File: src/rtl/snes_pkg.sv
// Shared SNES joypad definitions: button bit positions, frame length and the
// responder FSM state encoding.
package snes_pkg;

  // Button positions inside the 16-bit button word (pressed = 1).
  localparam int SNES_B      = 0;
  localparam int SNES_Y      = 1;
  localparam int SNES_SELECT = 2;
  localparam int SNES_START  = 3;
  localparam int SNES_UP     = 4;
  localparam int SNES_DOWN   = 5;
  localparam int SNES_LEFT   = 6;
  localparam int SNES_RIGHT  = 7;
  localparam int SNES_A      = 8;
  localparam int SNES_X      = 9;
  localparam int SNES_L      = 10;
  localparam int SNES_R      = 11;

  // Number of real buttons; positions at and above this always read unpressed.
  localparam int SNES_NUM_BUTTONS = 12;

  // Bits shifted out per latch/clock frame.
  localparam int SNES_NUM_BITS = 16;

  // Responder frame state.
  typedef enum logic [1:0] {
    ST_IDLE  = 2'd0,
    ST_LOAD  = 2'd1,
    ST_SHIFT = 2'd2,
    ST_DONE  = 2'd3
  } snes_state_t;

endpackage

File: src/rtl/sync_edge.sv
// Multi-flop synchroniser for one asynchronous input with single-cycle
// rise/fall pulses derived from the synchronised level.
module sync_edge #(
  parameter int SYNC_STAGES = 2
) (
  input  logic clock,
  input  logic reset,
  input  logic async_in,
  output logic rise,
  output logic fall
);

  logic [SYNC_STAGES-1:0] chain;
  logic                   prev;

  // Synchroniser chain plus one history flop for edge detection.
  always_ff @(posedge clock) begin
    if (reset) begin
      chain <= '0;
      prev  <= 1'b0;
    end else begin
      chain <= {chain[SYNC_STAGES-2:0], async_in};
      prev  <= chain[SYNC_STAGES-1];
    end
  end

  assign rise = chain[SYNC_STAGES-1] & ~prev;
  assign fall = ~chain[SYNC_STAGES-1] & prev;

endmodule

File: src/rtl/snes_controller_responder.sv
// Device end of the SNES joypad latch/clock/data protocol: synchronises the
// host's latch and clock and serially presents the (active-low) button word.
module snes_controller_responder
  import snes_pkg::*;
#(
  parameter int   SYNC_STAGES = 2,
  parameter int   NUM_BITS    = SNES_NUM_BITS,
  parameter logic TAIL_LEVEL  = 1'b0
) (
  input  logic        clock,
  input  logic        reset,
  input  logic [15:0] button_state,
  input  logic        controller_latch,
  input  logic        controller_clock,
  output logic        controller_data,
  output logic        frame_done,
  output logic        busy
);

  localparam int CW = $clog2(NUM_BITS + 1);
  localparam logic [CW-1:0] LAST_IDX = CW'(NUM_BITS - 1);

  logic latch_rise;
  logic latch_fall;
  logic clk_rise;
  logic clk_fall_unused;

  snes_state_t         state;
  snes_state_t         state_n;
  logic [NUM_BITS-1:0] shreg;
  logic [NUM_BITS-1:0] shreg_n;
  logic [NUM_BITS-1:0] load_word;
  logic [CW-1:0]       bit_count;
  logic [CW-1:0]       count_n;
  logic                data_n;
  logic                done_n;
  logic                busy_n;
  logic                unused_buttons;

  sync_edge #(.SYNC_STAGES(SYNC_STAGES)) u_sync_latch (
    .clock    (clock),
    .reset    (reset),
    .async_in (controller_latch),
    .rise     (latch_rise),
    .fall     (latch_fall)
  );

  sync_edge #(.SYNC_STAGES(SYNC_STAGES)) u_sync_clk (
    .clock    (clock),
    .reset    (reset),
    .async_in (controller_clock),
    .rise     (clk_rise),
    .fall     (clk_fall_unused)
  );

  // The upper button bits carry no buttons and never reach the line.
  assign unused_buttons = &button_state[15:SNES_NUM_BUTTONS];

  // Line-level load word: inverted buttons, non-button positions held high.
  always_comb begin
    load_word = '1;
    for (int i = 0; i < NUM_BITS; i++) begin
      if (i < SNES_NUM_BUTTONS) begin
        load_word[i] = ~button_state[i];
      end else begin
        load_word[i] = 1'b1;
      end
    end
  end

  // Next-state, shift-register and output decode; latch rise overrides all.
  always_comb begin
    state_n = state;
    shreg_n = shreg;
    count_n = bit_count;
    done_n  = 1'b0;
    if (latch_rise) begin
      state_n = ST_LOAD;
      shreg_n = load_word;
      count_n = '0;
    end else begin
      case (state)
        ST_LOAD: begin
          // Keep reloading so the word at latch fall is the one sent.
          shreg_n = load_word;
          if (latch_fall) begin
            state_n = ST_SHIFT;
            count_n = '0;
          end else begin
            state_n = ST_LOAD;
          end
        end
        ST_SHIFT: begin
          if (clk_rise) begin
            shreg_n = {1'b1, shreg[NUM_BITS-1:1]};
            count_n = bit_count + CW'(1);
            // The edge seen while the last bit is on the line ends the frame.
            if (bit_count == LAST_IDX) begin
              state_n = ST_DONE;
              done_n  = 1'b1;
            end else begin
              state_n = ST_SHIFT;
            end
          end else begin
            state_n = ST_SHIFT;
          end
        end
        ST_IDLE, ST_DONE: begin
          state_n = state;
        end
        default: begin
          state_n = ST_IDLE;
        end
      endcase
    end

    if ((state_n == ST_LOAD) || (state_n == ST_SHIFT)) begin
      data_n = shreg_n[0];
    end else begin
      data_n = TAIL_LEVEL;
    end
    busy_n = (state_n == ST_SHIFT);
  end

  // State, datapath and registered outputs.
  always_ff @(posedge clock) begin
    if (reset) begin
      state           <= ST_IDLE;
      shreg           <= '1;
      bit_count       <= '0;
      controller_data <= TAIL_LEVEL;
      frame_done      <= 1'b0;
      busy            <= 1'b0;
    end else begin
      state           <= state_n;
      shreg           <= shreg_n;
      bit_count       <= count_n;
      controller_data <= data_n;
      frame_done      <= done_n;
      busy            <= busy_n;
    end
  end

endmodule

File: config.mk
export PLATFORM = ihp-sg13g2
export DESIGN_NAME = snes_controller_responder
export DESIGN_NICKNAME = d
export VERILOG_FILES = /design/src/rtl/snes_pkg.sv /design/src/rtl/sync_edge.sv /design/src/rtl/snes_controller_responder.sv
export SDC_FILE = /design/constraint.sdc
export NUM_CORES = 1
export LEC_CHECK = 0
export ABC_CLOCK_PERIOD_IN_PS = 3650
export BUFFER_PORTS_ARGS = -buffer_cell sg13g2_buf_2
export CAP_MARGIN = 10
export CORE_UTILIZATION = 60
export DETAILED_ROUTE_END_ITERATION = 8
export PLACE_DENSITY = 0.91
export SETUP_SLACK_MARGIN = 0.05
export SLEW_MARGIN = 40
export SYNTH_ARGS = -nofsm -noshare
export SYNTH_HDL_FRONTEND = slang
export SYNTH_SLANG_ARGS = --single-unit
File: constraint.sdc
create_clock -name clock -period 3.65 [get_ports clock]
set_clock_uncertainty 0.2 [all_clocks]
set_input_delay 0.5475 -clock clock [delete_from_list [all_inputs] [get_ports clock]]
set_output_delay 0.5475 -clock clock [all_outputs]
set_load 0.01 [all_outputs]
==> run_results.csv, run 1 <==
group,metric,value,unit
grt,overflow,0,
grt,use_metal3,0.07947,
route,drc,0,
grt,antenna_found_initial,0,
sta,rsz0062_at_grt,"no",
floorplan,tap_cells,0,
yosys,ys_warn_count,1,
route,num_vias,1249,
worst_setup_path,cp.required,3530,ps
min_path,hold_depth,1,
power_and_ir_drop,power_leakage,87.08,nW
yosys,synth.distinct_cells,25,
yosys,netlist_area,0.002745,mm2
grt,gr-usage-all-layers,0.06439,
grt,first_global_vias,1204,
sta,drv_fanout,0,
worst_setup_path,reg2regPathDepth,4,
layout,antennaDiodeCount,0,
sta,fin_crit_sh,0.3971,
sta,final-hold-violation-count,0,
clock_tree,post_cts_resized,0,
worst_setup_path,worst-path-max-fanout,8,
yosys,synth_seq_cells,32,
placed_design,place.gp.congestion,0.4925,
floorplan,fp.coreArea,0.004318,mm2
sta,fmax,690.0,MHz
min_path,min_path_type,"flip-flop to flip-flop",
placed_design,place.port_buffers,18,
clock_tree,clk_pin_slew,60,ps
worst_setup_path,cp.arrival,1330,ps
route,ant_nets,0,
placed_design,dp_hpwl,3437,um
yosys,yosys-top-cells-area,"dfrbpq_1, a221oi_1, o21ai_1",
clock_tree,holdBufCountCts,0,
placed_design,dpl-instance-area,0.003083,mm2
power_and_ir_drop,powerDensity,200.9,mW/mm2
route,drtPass1Iterations,4,
yosys,dominantRegCellSynth,"dfrbpq_1",
clock_tree,cts_setup_buffers,0,
power_and_ir_drop,ir_drop,8483,uV
yosys,yosysTopAreaCellShare,0.5711,
sta,final-setup-viol-count,0,
grt,top_usage_layer,"Metal2",
floorplan,die_area,0.01054,mm2
yosys,synth_commonest_cells,"dfrbpq_1, inv_1, o21ai_1, a221oi_1",
clock_tree,cts_buffer_depth,2,
sta,fin_crit,1449,ps
route,routed_wl,4444,um
sta,worst_slew_pin_slew,328.5,ps
worst_setup_path,cp-start-kind,"flip-flop",
clock_tree,cts_buffers,9,
layout,final_layout_size_suffix_gt1_frac,0.1549,
clock_tree,cts_tree,"built",
layout,area_delta_synth_final,15.27,%
layout,nets,235,
floorplan,fp.dieW,102.6,um
floorplan,initial_core_util,0.6357,
yosys,avgSynthCellArea,17.49,um2
grt,grtUsagemetal4,0.001392,
worst_setup_path,path_class,"flip-flop to flip-flop",
sta,fin_setup_tns,0,ps
run_status,run_status,"complete, no violations",
grt,gr-usage-metal2,0.1930,
clock_tree,clock_sinks,32,
floorplan,io_pins,23,
grt,grt_max_degree,9,
clock_tree,cts_max_level,3,
layout,stdcell_area,0.003164,mm2
worst_setup_path,cp-end-kind,"flip-flop",
yosys,synthMostInstantiatedCell,"dfrbpq_1",
clock_tree,clockRootBuffer,"buf_2",
yosys,post-synth-top-area-cell,"dfrbpq_1",
sta,slew_headroom,0.8690,
clock_tree,clock_latency,230,ps
flow_run,drv_cap,0,
sta,slew_viol_final,0,
yosys,syn_inst,157,
floorplan,num_rows,17,
yosys,yosysSeqAreaShare,0.5711,
route,routedWlPerCell,20.86,um
route,viasPerCell,5.864,
floorplan,die_y,102.6,um
route,drtIter0Drc,83,
grt,grt_pass1_wl,7293,um
## through the flow
stage	total power [mW]	instances	util	hold WS [ps]	worst slack [ps]
6_report	0.6358	213	0.7328	62.50	2201
5_1_grt	0.6580	213	0.7328	74.69	2068
4_1_cts	0.6373	213	0.7328	66.94	2217
3_5_place_dp	0.5191	204	0.7139	53.00	2070
3_3_place_gp	0.5163	204	0.7139	48.44	2079
2_1_floorplan	0.5069	188	-	46.36	2411
## report_power, final
group	switching, mW	internal [mW]
logic	0.0227	0.0152
registers	0.00549	0.471
clock network	0.0732	0.0483
## cell type report
cell class / instances / area [um2]
Inverter: 27 / 147.0
Multi-Input combinational cell: 89 / 929.0
Fill cell: 196 / 1154
Sequential cell: 32 / 1568
Clock buffer: 9 / 81.65
Timing Repair Buffer: 24 / 206.8
Tie cell: 32 / 232.2
## per-layer routing
| layer | up-vias | share of wire | wire length [um] |
|---|---|---|---|
| Metal1 | 645 | - | - |
| Metal5 | - | 0 | 0 |
| Metal2 | 550 | 0.56 | 2502 |
| Metal3 | 54 | 0.38 | 1673 |
| Metal4 | 0 | 0.060 | 268 |
## cells in the final DEF, fill, tap and decap left out
master    synthesis  routed
tiehi             1      32
nand2b_1          5       5
inv_1            27      27
a21oi_1           5       5
or4_2             1       1
nor3_1            5       5
buf_2             0      27
nor2_1            7       7
and4_1            1       1
nand2_1           4       4
a21o_1            1       1
dfrbpq_1         32      32
a221oi_1         15      15
nand2_2           1       1
or4_1             1       1
nand3_1           1       1
and2_1            4       4
nand4_1           1       1
nor2b_1           7       7
or3_1             2       2
buf_1             3       6
a22oi_1           3       3
mux2_2            1       1
o21ai_1          21      21
nor2b_2           3       3
## logic make-up (layout without fill, tap and decap cells)
family | count (synthesis) | count (layout) | synth area share
simple gates | 43 | 43 | 0.1494
flops | 32 | 32 | 0.5711
other cells | 1 | 32 | 0.002644
buf+inv | 35 | 60 | 0.08791
compound gates | 45 | 45 | 0.1817
mux | 1 | 1 | 0.007271
## state kept, by name, indices dropped and copies added (netlist names)
name,flops
u_sync_latch.prev,1
controller_data,1
shreg,16
u_sync_clk.prev,1
bit_count,5
frame_done,1
u_sync_latch.chain,2
state,2
u_sync_clk.chain,2
busy,1
## worst max-delay path: stages (launching register included)
cell	delay [ps]
dfrbpq_1	260
nor2b_2	240
a22oi_1	260
or3_1	190
a221oi_1	140
## final timing paths
check	slack (ps)	endpoint	startpoint
setup / recovery	2200	bit_count[1]	state[0]
hold / removal	60	u_sync_clk.chain[1]	u_sync_clk.chain[0]
setup reg to reg	2200	bit_count[1]	state[0]
hold reg to reg	60	u_sync_clk.chain[1]	u_sync_clk.chain[0]
No activity file was read; power rests on OpenSTA's default activity.
==> run 2: changes to the inputs <==
ABC_CLOCK_PERIOD_IN_PS = 1450   (was 3650)
CORE_UTILIZATION = 56   (was 60)
PLACE_DENSITY = 0.86   (was 0.91)
clock period = 1.45 ns   (was 3.65 ns; I/O delays follow)
==> run_results.csv, run 2 (same netlist as run 1, synthesis figures left out) <==
group,metric,value,unit
floorplan,fp.coreArea,0.004736,mm2
floorplan,num_rows,18,
floorplan,fp.dieW,105.0,um
layout,largest_reg_flops,16,
worst_setup_path,cp-start-kind,"flip-flop",
sta,final-hold-violation-count,0,
route,routedWlPerCell,20.94,um
min_path,min_path_type,"primary input to flip-flop",
worst_setup_path,path_class,"flip-flop to flip-flop",
sta,timing.hold.ws,13.26,ps
layout,layout_common_cells,"dfrbpq_1, tiehi, inv_1",
sta,slew_viol_final,0,
route,wl_metal4,368,um
grt,grt_max_degree,9,
grt,overflow,0,
clock_tree,clk_pin_slew,40,ps
clock_tree,clockRootBuffer,"buf_4",
placed_design,place.gp.congestion,0.4922,
sta,fin_setup_tns,0,ps
sta,fin_crit,1342,ps
route,routed_wl,4838,um
floorplan,die_area,0.01103,mm2
route,wl_metal3,1807,um
grt,first_global_vias,1288,
route,viasPerCell,5.623,
worst_setup_path,cp-end-kind,"flip-flop",
layout,top_regs,"shreg: 16 flops, bit_count: 5 flops",
floorplan,io_pins,23,
clock_tree,clock_latency,210,ps
grt,antenna_found_initial,0,
layout,antennaDiodeCount,0,
route,ant_nets,0,
clock_tree,cts_max_level,3,
floorplan,tap_cells,0,
grt,grt_pass1_wl,7711,um
route,drc,0,
route,drtIter0Drc,106,
layout,top_register,"shreg",
grt,gr-usage-all-layers,0.06492,
placed_design,place.port_buffers,18,
sta,drv_fanout,0,
route,num_vias,1299,
clock_tree,cts_tree,"built",
floorplan,initial_core_util,0.5797,
layout,area_delta_synth_final,23.53,%
placed_design,dpl-instance-area,0.003126,mm2
layout,final_layout_size_suffix_gt1_frac,0.1732,
sta,rsz0062_at_grt,"no",
sta,slew_headroom,0.9271,
route,drtPass1Iterations,4,
worst_setup_path,cp.arrival,1230,ps
power_and_ir_drop,powerDensity,510.0,mW/mm2
sta,fin_crit_sh,0.9257,
floorplan,die_y,105.0,um
flow_run,drv_cap,0,
clock_tree,cts_buffers,9,
sta,final-setup-viol-count,0,
clock_tree,clock_sinks,32,
route,wirelength_metal2,2662,um
worst_setup_path,cp.required,1340,ps
power_and_ir_drop,ir_drop,10020,uV
layout,nets,253,
worst_setup_path,worst-path-max-fanout,7,
layout,stdcell_area,0.003391,mm2
run_status,run_status,"complete, no violations",
power_and_ir_drop,power_leakage,101.6,nW
clock_tree,cts_buffer_depth,2,
sta,fmax,745.0,MHz
sta,worst_slew_pin_slew,182.8,ps
placed_design,dp_hpwl,3597,um
[run 2: cell count changes in the layout (fill, tap and decap cells not counted)]
| cell | before | now |
|---|---|---|
| buf_1 | 6 | 16 |
| dlygate4sd3_1 | 0 | 2 |
| nand2_2 | 1 | 2 |
| nand2_1 | 4 | 3 |
| buf_4 | 0 | 9 |
| buf_2 | 27 | 23 |
| buf_8 | 0 | 1 |
[run 2: path summary, 6_finish.rpt]
kind | startpoint | to | slack (ps) | depth (start not counted)
max | state[0] | shreg[11] | 110 | 6
min | reset | busy | 10 | 2
max reg2reg | state[0] | shreg[11] | 110 | 6
min reg2reg | u_sync_latch.chain[0] | u_sync_latch.chain[1] | 60 | 1
[run 2: where the power goes]
part | internal (mW) | switching [mW]
clock network | 0.226 | 0.192
logic | 0.0460 | 0.0607
registers | 1.19 | 0.0148
total | 1.46 | 0.268
[run 2: repair_timing]
| action | CTS | global route |
|---|---|---|
| setup buffers | 0 | 10 |
| hold endpoints to repair | 2 | 0 |
| hold buffers | 2 | 0 |
| pin swaps | 0 | 1 |
| resized for setup | 1 | 4 |
| endpoints found under the setup margin | 3 | 11 |
[run 2: final cells by class]
| type | instances | area [um2] |
|---|---|---|
| Fill cell | 224 | 1344 |
| Timing Repair Buffer | 42 | 381.0 |
| Multi-Input combinational cell | 89 | 932.6 |
| Tie cell | 32 | 232.2 |
| Sequential cell | 32 | 1568 |
| Clock buffer | 9 | 130.6 |
| Inverter | 27 | 147.0 |
[run 2: routing by layer]
layer   vias up  part of all wire  track usage
Metal1      681                 -            -
Metal2      547              0.55       0.1801
Metal3       71              0.37      0.08884
Metal4        0             0.076     0.003128
Metal5        -                 0            0
[run 2: worst max-delay path: stages, from the launching register on]
cell	delay (ps)
dfrbpq_1	260
nor2b_2	200
a221oi_1	80
buf_2	130
buf_2	120
a221oi_1	150
o21ai_1	80
[run 2: metrics by stage]
| step | util | power (mW) | setup slack, ps | std cells |
|---|---|---|---|---|
| 3_3_place_gp | 0.6602 | 1.302 | 146.0 | 210 |
| 6_report | 0.7161 | 1.730 | 107.8 | 231 |
| 4_1_cts | 0.6950 | 1.733 | 73.35 | 221 |
| 3_5_place_dp | 0.6602 | 1.311 | 40.37 | 210 |
| 5_1_grt | 0.7161 | 1.792 | 34.77 | 231 |
| 2_1_floorplan | - | 1.276 | 274.2 | 188 |
==> run 3: changes to the inputs <==
ABC_AREA = 1   (was not set)
CELL_PAD_IN_SITES_DETAIL_PLACEMENT = 2   (was not set)
CELL_PAD_IN_SITES_GLOBAL_PLACEMENT = 2   (was not set)
CORE_UTILIZATION = 37   (was 56)
PLACE_DENSITY = 0.85   (was 0.86)
==> run_results.csv, run 3 <==
group,metric,value,unit
run_status,run_status,"complete, no violations",
floorplan,fp.coreArea,0.006668,mm2
route,wl_metal3,1925,um
grt,grt_pass1_wl,7804,um
clock_tree,cts_buffer_depth,2,
route,routed_wl,4648,um
yosys,synth_seq_cells,32,
layout,antennaDiodeCount,0,
yosys,netlist_area,0.002631,mm2
clock_tree,clock_latency,220,ps
floorplan,die_y,119.3,um
power_and_ir_drop,powerDensity,545.5,mW/mm2
placed_design,dpl.cell_count,209,
layout,top_register,"shreg",
worst_setup_path,cp.required,1340,ps
placed_design,place.port_buffers,18,
route,ant_nets,0,
layout,layout_common_cells,"dfrbpq_1, tiehi, nand2_1",
grt,antenna_found_initial,0,
worst_setup_path,cp_cell_sequence,"dlygate4sd3_1 -> buf_2 -> nor2_2 -> inv_1 -> nor2_1 -> a22oi_1",
yosys,post-synth-top-area-cell,"dfrbpq_1",
grt,overflow,0,
route,wirelength_metal2,2680,um
clock_tree,clk_pin_slew,40,ps
floorplan,io_pins,23,
min_path,min_path_type,"primary input to flip-flop",
sta,fin_crit_sh,0.8721,
layout,stdcell_area,0.003182,mm2
yosys,synth.distinct_cells,22,
floorplan,tap_cells,0,
sta,drv_fanout,0,
worst_setup_path,cp-start-kind,"primary input",
grt,first_global_vias,1267,
sta,slew_viol_final,0,
placed_design,dpl-instance-area,0.002999,mm2
clock_tree,clock_sinks,32,
clock_tree,cts_tree,"built",
sta,rsz0062_at_grt,"no",
worst_setup_path,cpMaxStageDelayCell,"dlygate4sd3_1",
layout,final_layout_size_suffix_gt1_frac,0.1765,
worst_setup_path,worst-path-max-fanout,6,
sta,final-hold-violation-count,0,
clock_tree,clockRootBuffer,"buf_4",
power_and_ir_drop,ir_drop,6881,uV
sta,worst_slew_pin_slew,173.7,ps
yosys,ys_warn_count,1,
yosys,dominantRegCellSynth,"dfrbpq_1",
layout,area_delta_synth_final,20.97,%
floorplan,fp.dieW,119.3,um
sta,fmax,790.8,MHz
grt,gr-usage-all-layers,0.05137,
yosys,synthMostInstantiatedCell,"dfrbpq_1",
placed_design,dp_hpwl,3601,um
layout,final_cells,221,
yosys,yosysSeqAreaShare,0.5960,
floorplan,num_rows,21,
route,viasPerCell,5.045,
route,top_layer,"Metal4",
layout,nets,243,
sta,fin_setup_tns,0,ps
clock_tree,cts_buffers,9,
sta,slew_headroom,0.9307,
route,num_vias,1115,
layout,top_regs,"shreg: 16 flops, bit_count: 5 flops",
floorplan,die_area,0.01424,mm2
floorplan,initial_core_util,0.3946,
clock_tree,cts_max_level,3,
route,drtIter0Drc,19,
route,drc,0,
route,wl_metal4,42,um
route,drtPass1Iterations,4,
layout,largest_reg_flops,16,
worst_setup_path,cp.arrival,1150,ps
worst_setup_path,path_class,"primary input to flip-flop",
sta,final-setup-viol-count,0,
placed_design,place.gp.congestion,0.4690,
clock_tree,cts_setup_buffers,0,
sta,fin_crit,1265,ps
power_and_ir_drop,power_leakage,223.4,nW
yosys,avgSynthCellArea,16.55,um2
worst_setup_path,cp-end-kind,"flip-flop",
flow_run,drv_cap,0,
yosys,yosys-top-cells-area,"dfrbpq_1, nand2_1, a22oi_1",
yosys,syn_inst,159,
yosys,synth_commonest_cells,"dfrbpq_1, nand2_1, inv_1, a22oi_1, nand3_1",
grt,grt_max_degree,9,
yosys,yosysTopAreaCellShare,0.5960,
route,routedWlPerCell,21.03,um
worst_setup_path,max_stage_delay,360,ps
## run 3: changes by cell type in the layout (fill, tap and decap cells not counted), moves of 4 or more
cell / before / now
a221oi_1: 15 / 0
a22oi_1: 3 / 14
buf_1: 16 / 4
inv_1: 27 / 21
nand2_1: 3 / 28
nand2b_1: 5 / 1
nand3_1: 1 / 14
nor2_1: 7 / 12
nor2_2: 0 / 5
o21ai_1: 21 / 3
## run 3: kinds of logic after synthesis
kind of cell           share of synthesized area
AND/OR/NAND/NOR                           0.2449
flip-flops                                0.5960
other                                   0.002759
AO/OA/AOI/OAI                            0.08188
buffers and inverters                    0.07450
## run 3: report_power, final
| group | switching, mW | internal [mW] | total [mW] |
|---|---|---|---|
| Sequential | 0.0117 | 1.19 | 1.20 |
| Clock | 0.203 | 0.226 | 0.429 |
| Combinational | 0.0607 | 0.0442 | 0.105 |
| Total | 0.275 | 1.46 | 1.74 |
## run 3: repair_timing
| action | 4_1_cts | 5_1_grt |
|---|---|---|
| hold buffers | 3 | 0 |
| hold endpoints to repair | 3 | 0 |
| setup endpoints to repair | 0 | 3 |
| resized for setup | 0 | 2 |
## run 3: worst max-delay path: cells and delay by family
kind / cells / cell delay (ps)
AOI/OAI and AO/OA: 1 / 90
buffers and inverters: 3 / 590
and+or+nand+nor: 2 / 250
## run 3: routing by layer
metal,global-route usage,up-vias
Metal5,0,-
Metal4,0,0
Metal3,0.07675,6
Metal2,0.1358,482
Metal1,-,627
## run 3: layout make-up
type / count / area [um2]
fillers: 454 / 3485
clock buffers: 9 / 130.6
multi-input cells: 98 / 860.0
inverters: 23 / 132.5
flip-flops and latches: 32 / 1568
tie cells: 32 / 232.2
repair buffers: 27 / 259.5
## run 3: through the flow
stage / util / total power, mW / hold slack, ps / setup slack, ps
global placement: 0.4498 / 1.304 / 47.65 / 213.0
finish: 0.4773 / 1.736 / 37.97 / 185.5
detailed placement: 0.4498 / 1.312 / 54.85 / 160.6
floorplan: - / 1.279 / 46.36 / 400.4
CTS: 0.4767 / 1.755 / 30.74 / 143.0
global route: 0.4773 / 1.813 / 37.88 / 72.04
## run 3: path summary, 6_finish.rpt
path / to / cells after the start / slack, ps / start
hold reg to reg: u_sync_clk.chain[1] / 1 / 60 / u_sync_clk.chain[0]
setup reg to reg: bit_count[2] / 8 / 220 / state[0]
hold / removal: shreg[5] / 4 / 40 / button_state[5]
setup / recovery: shreg[14] / 6 / 190 / reset
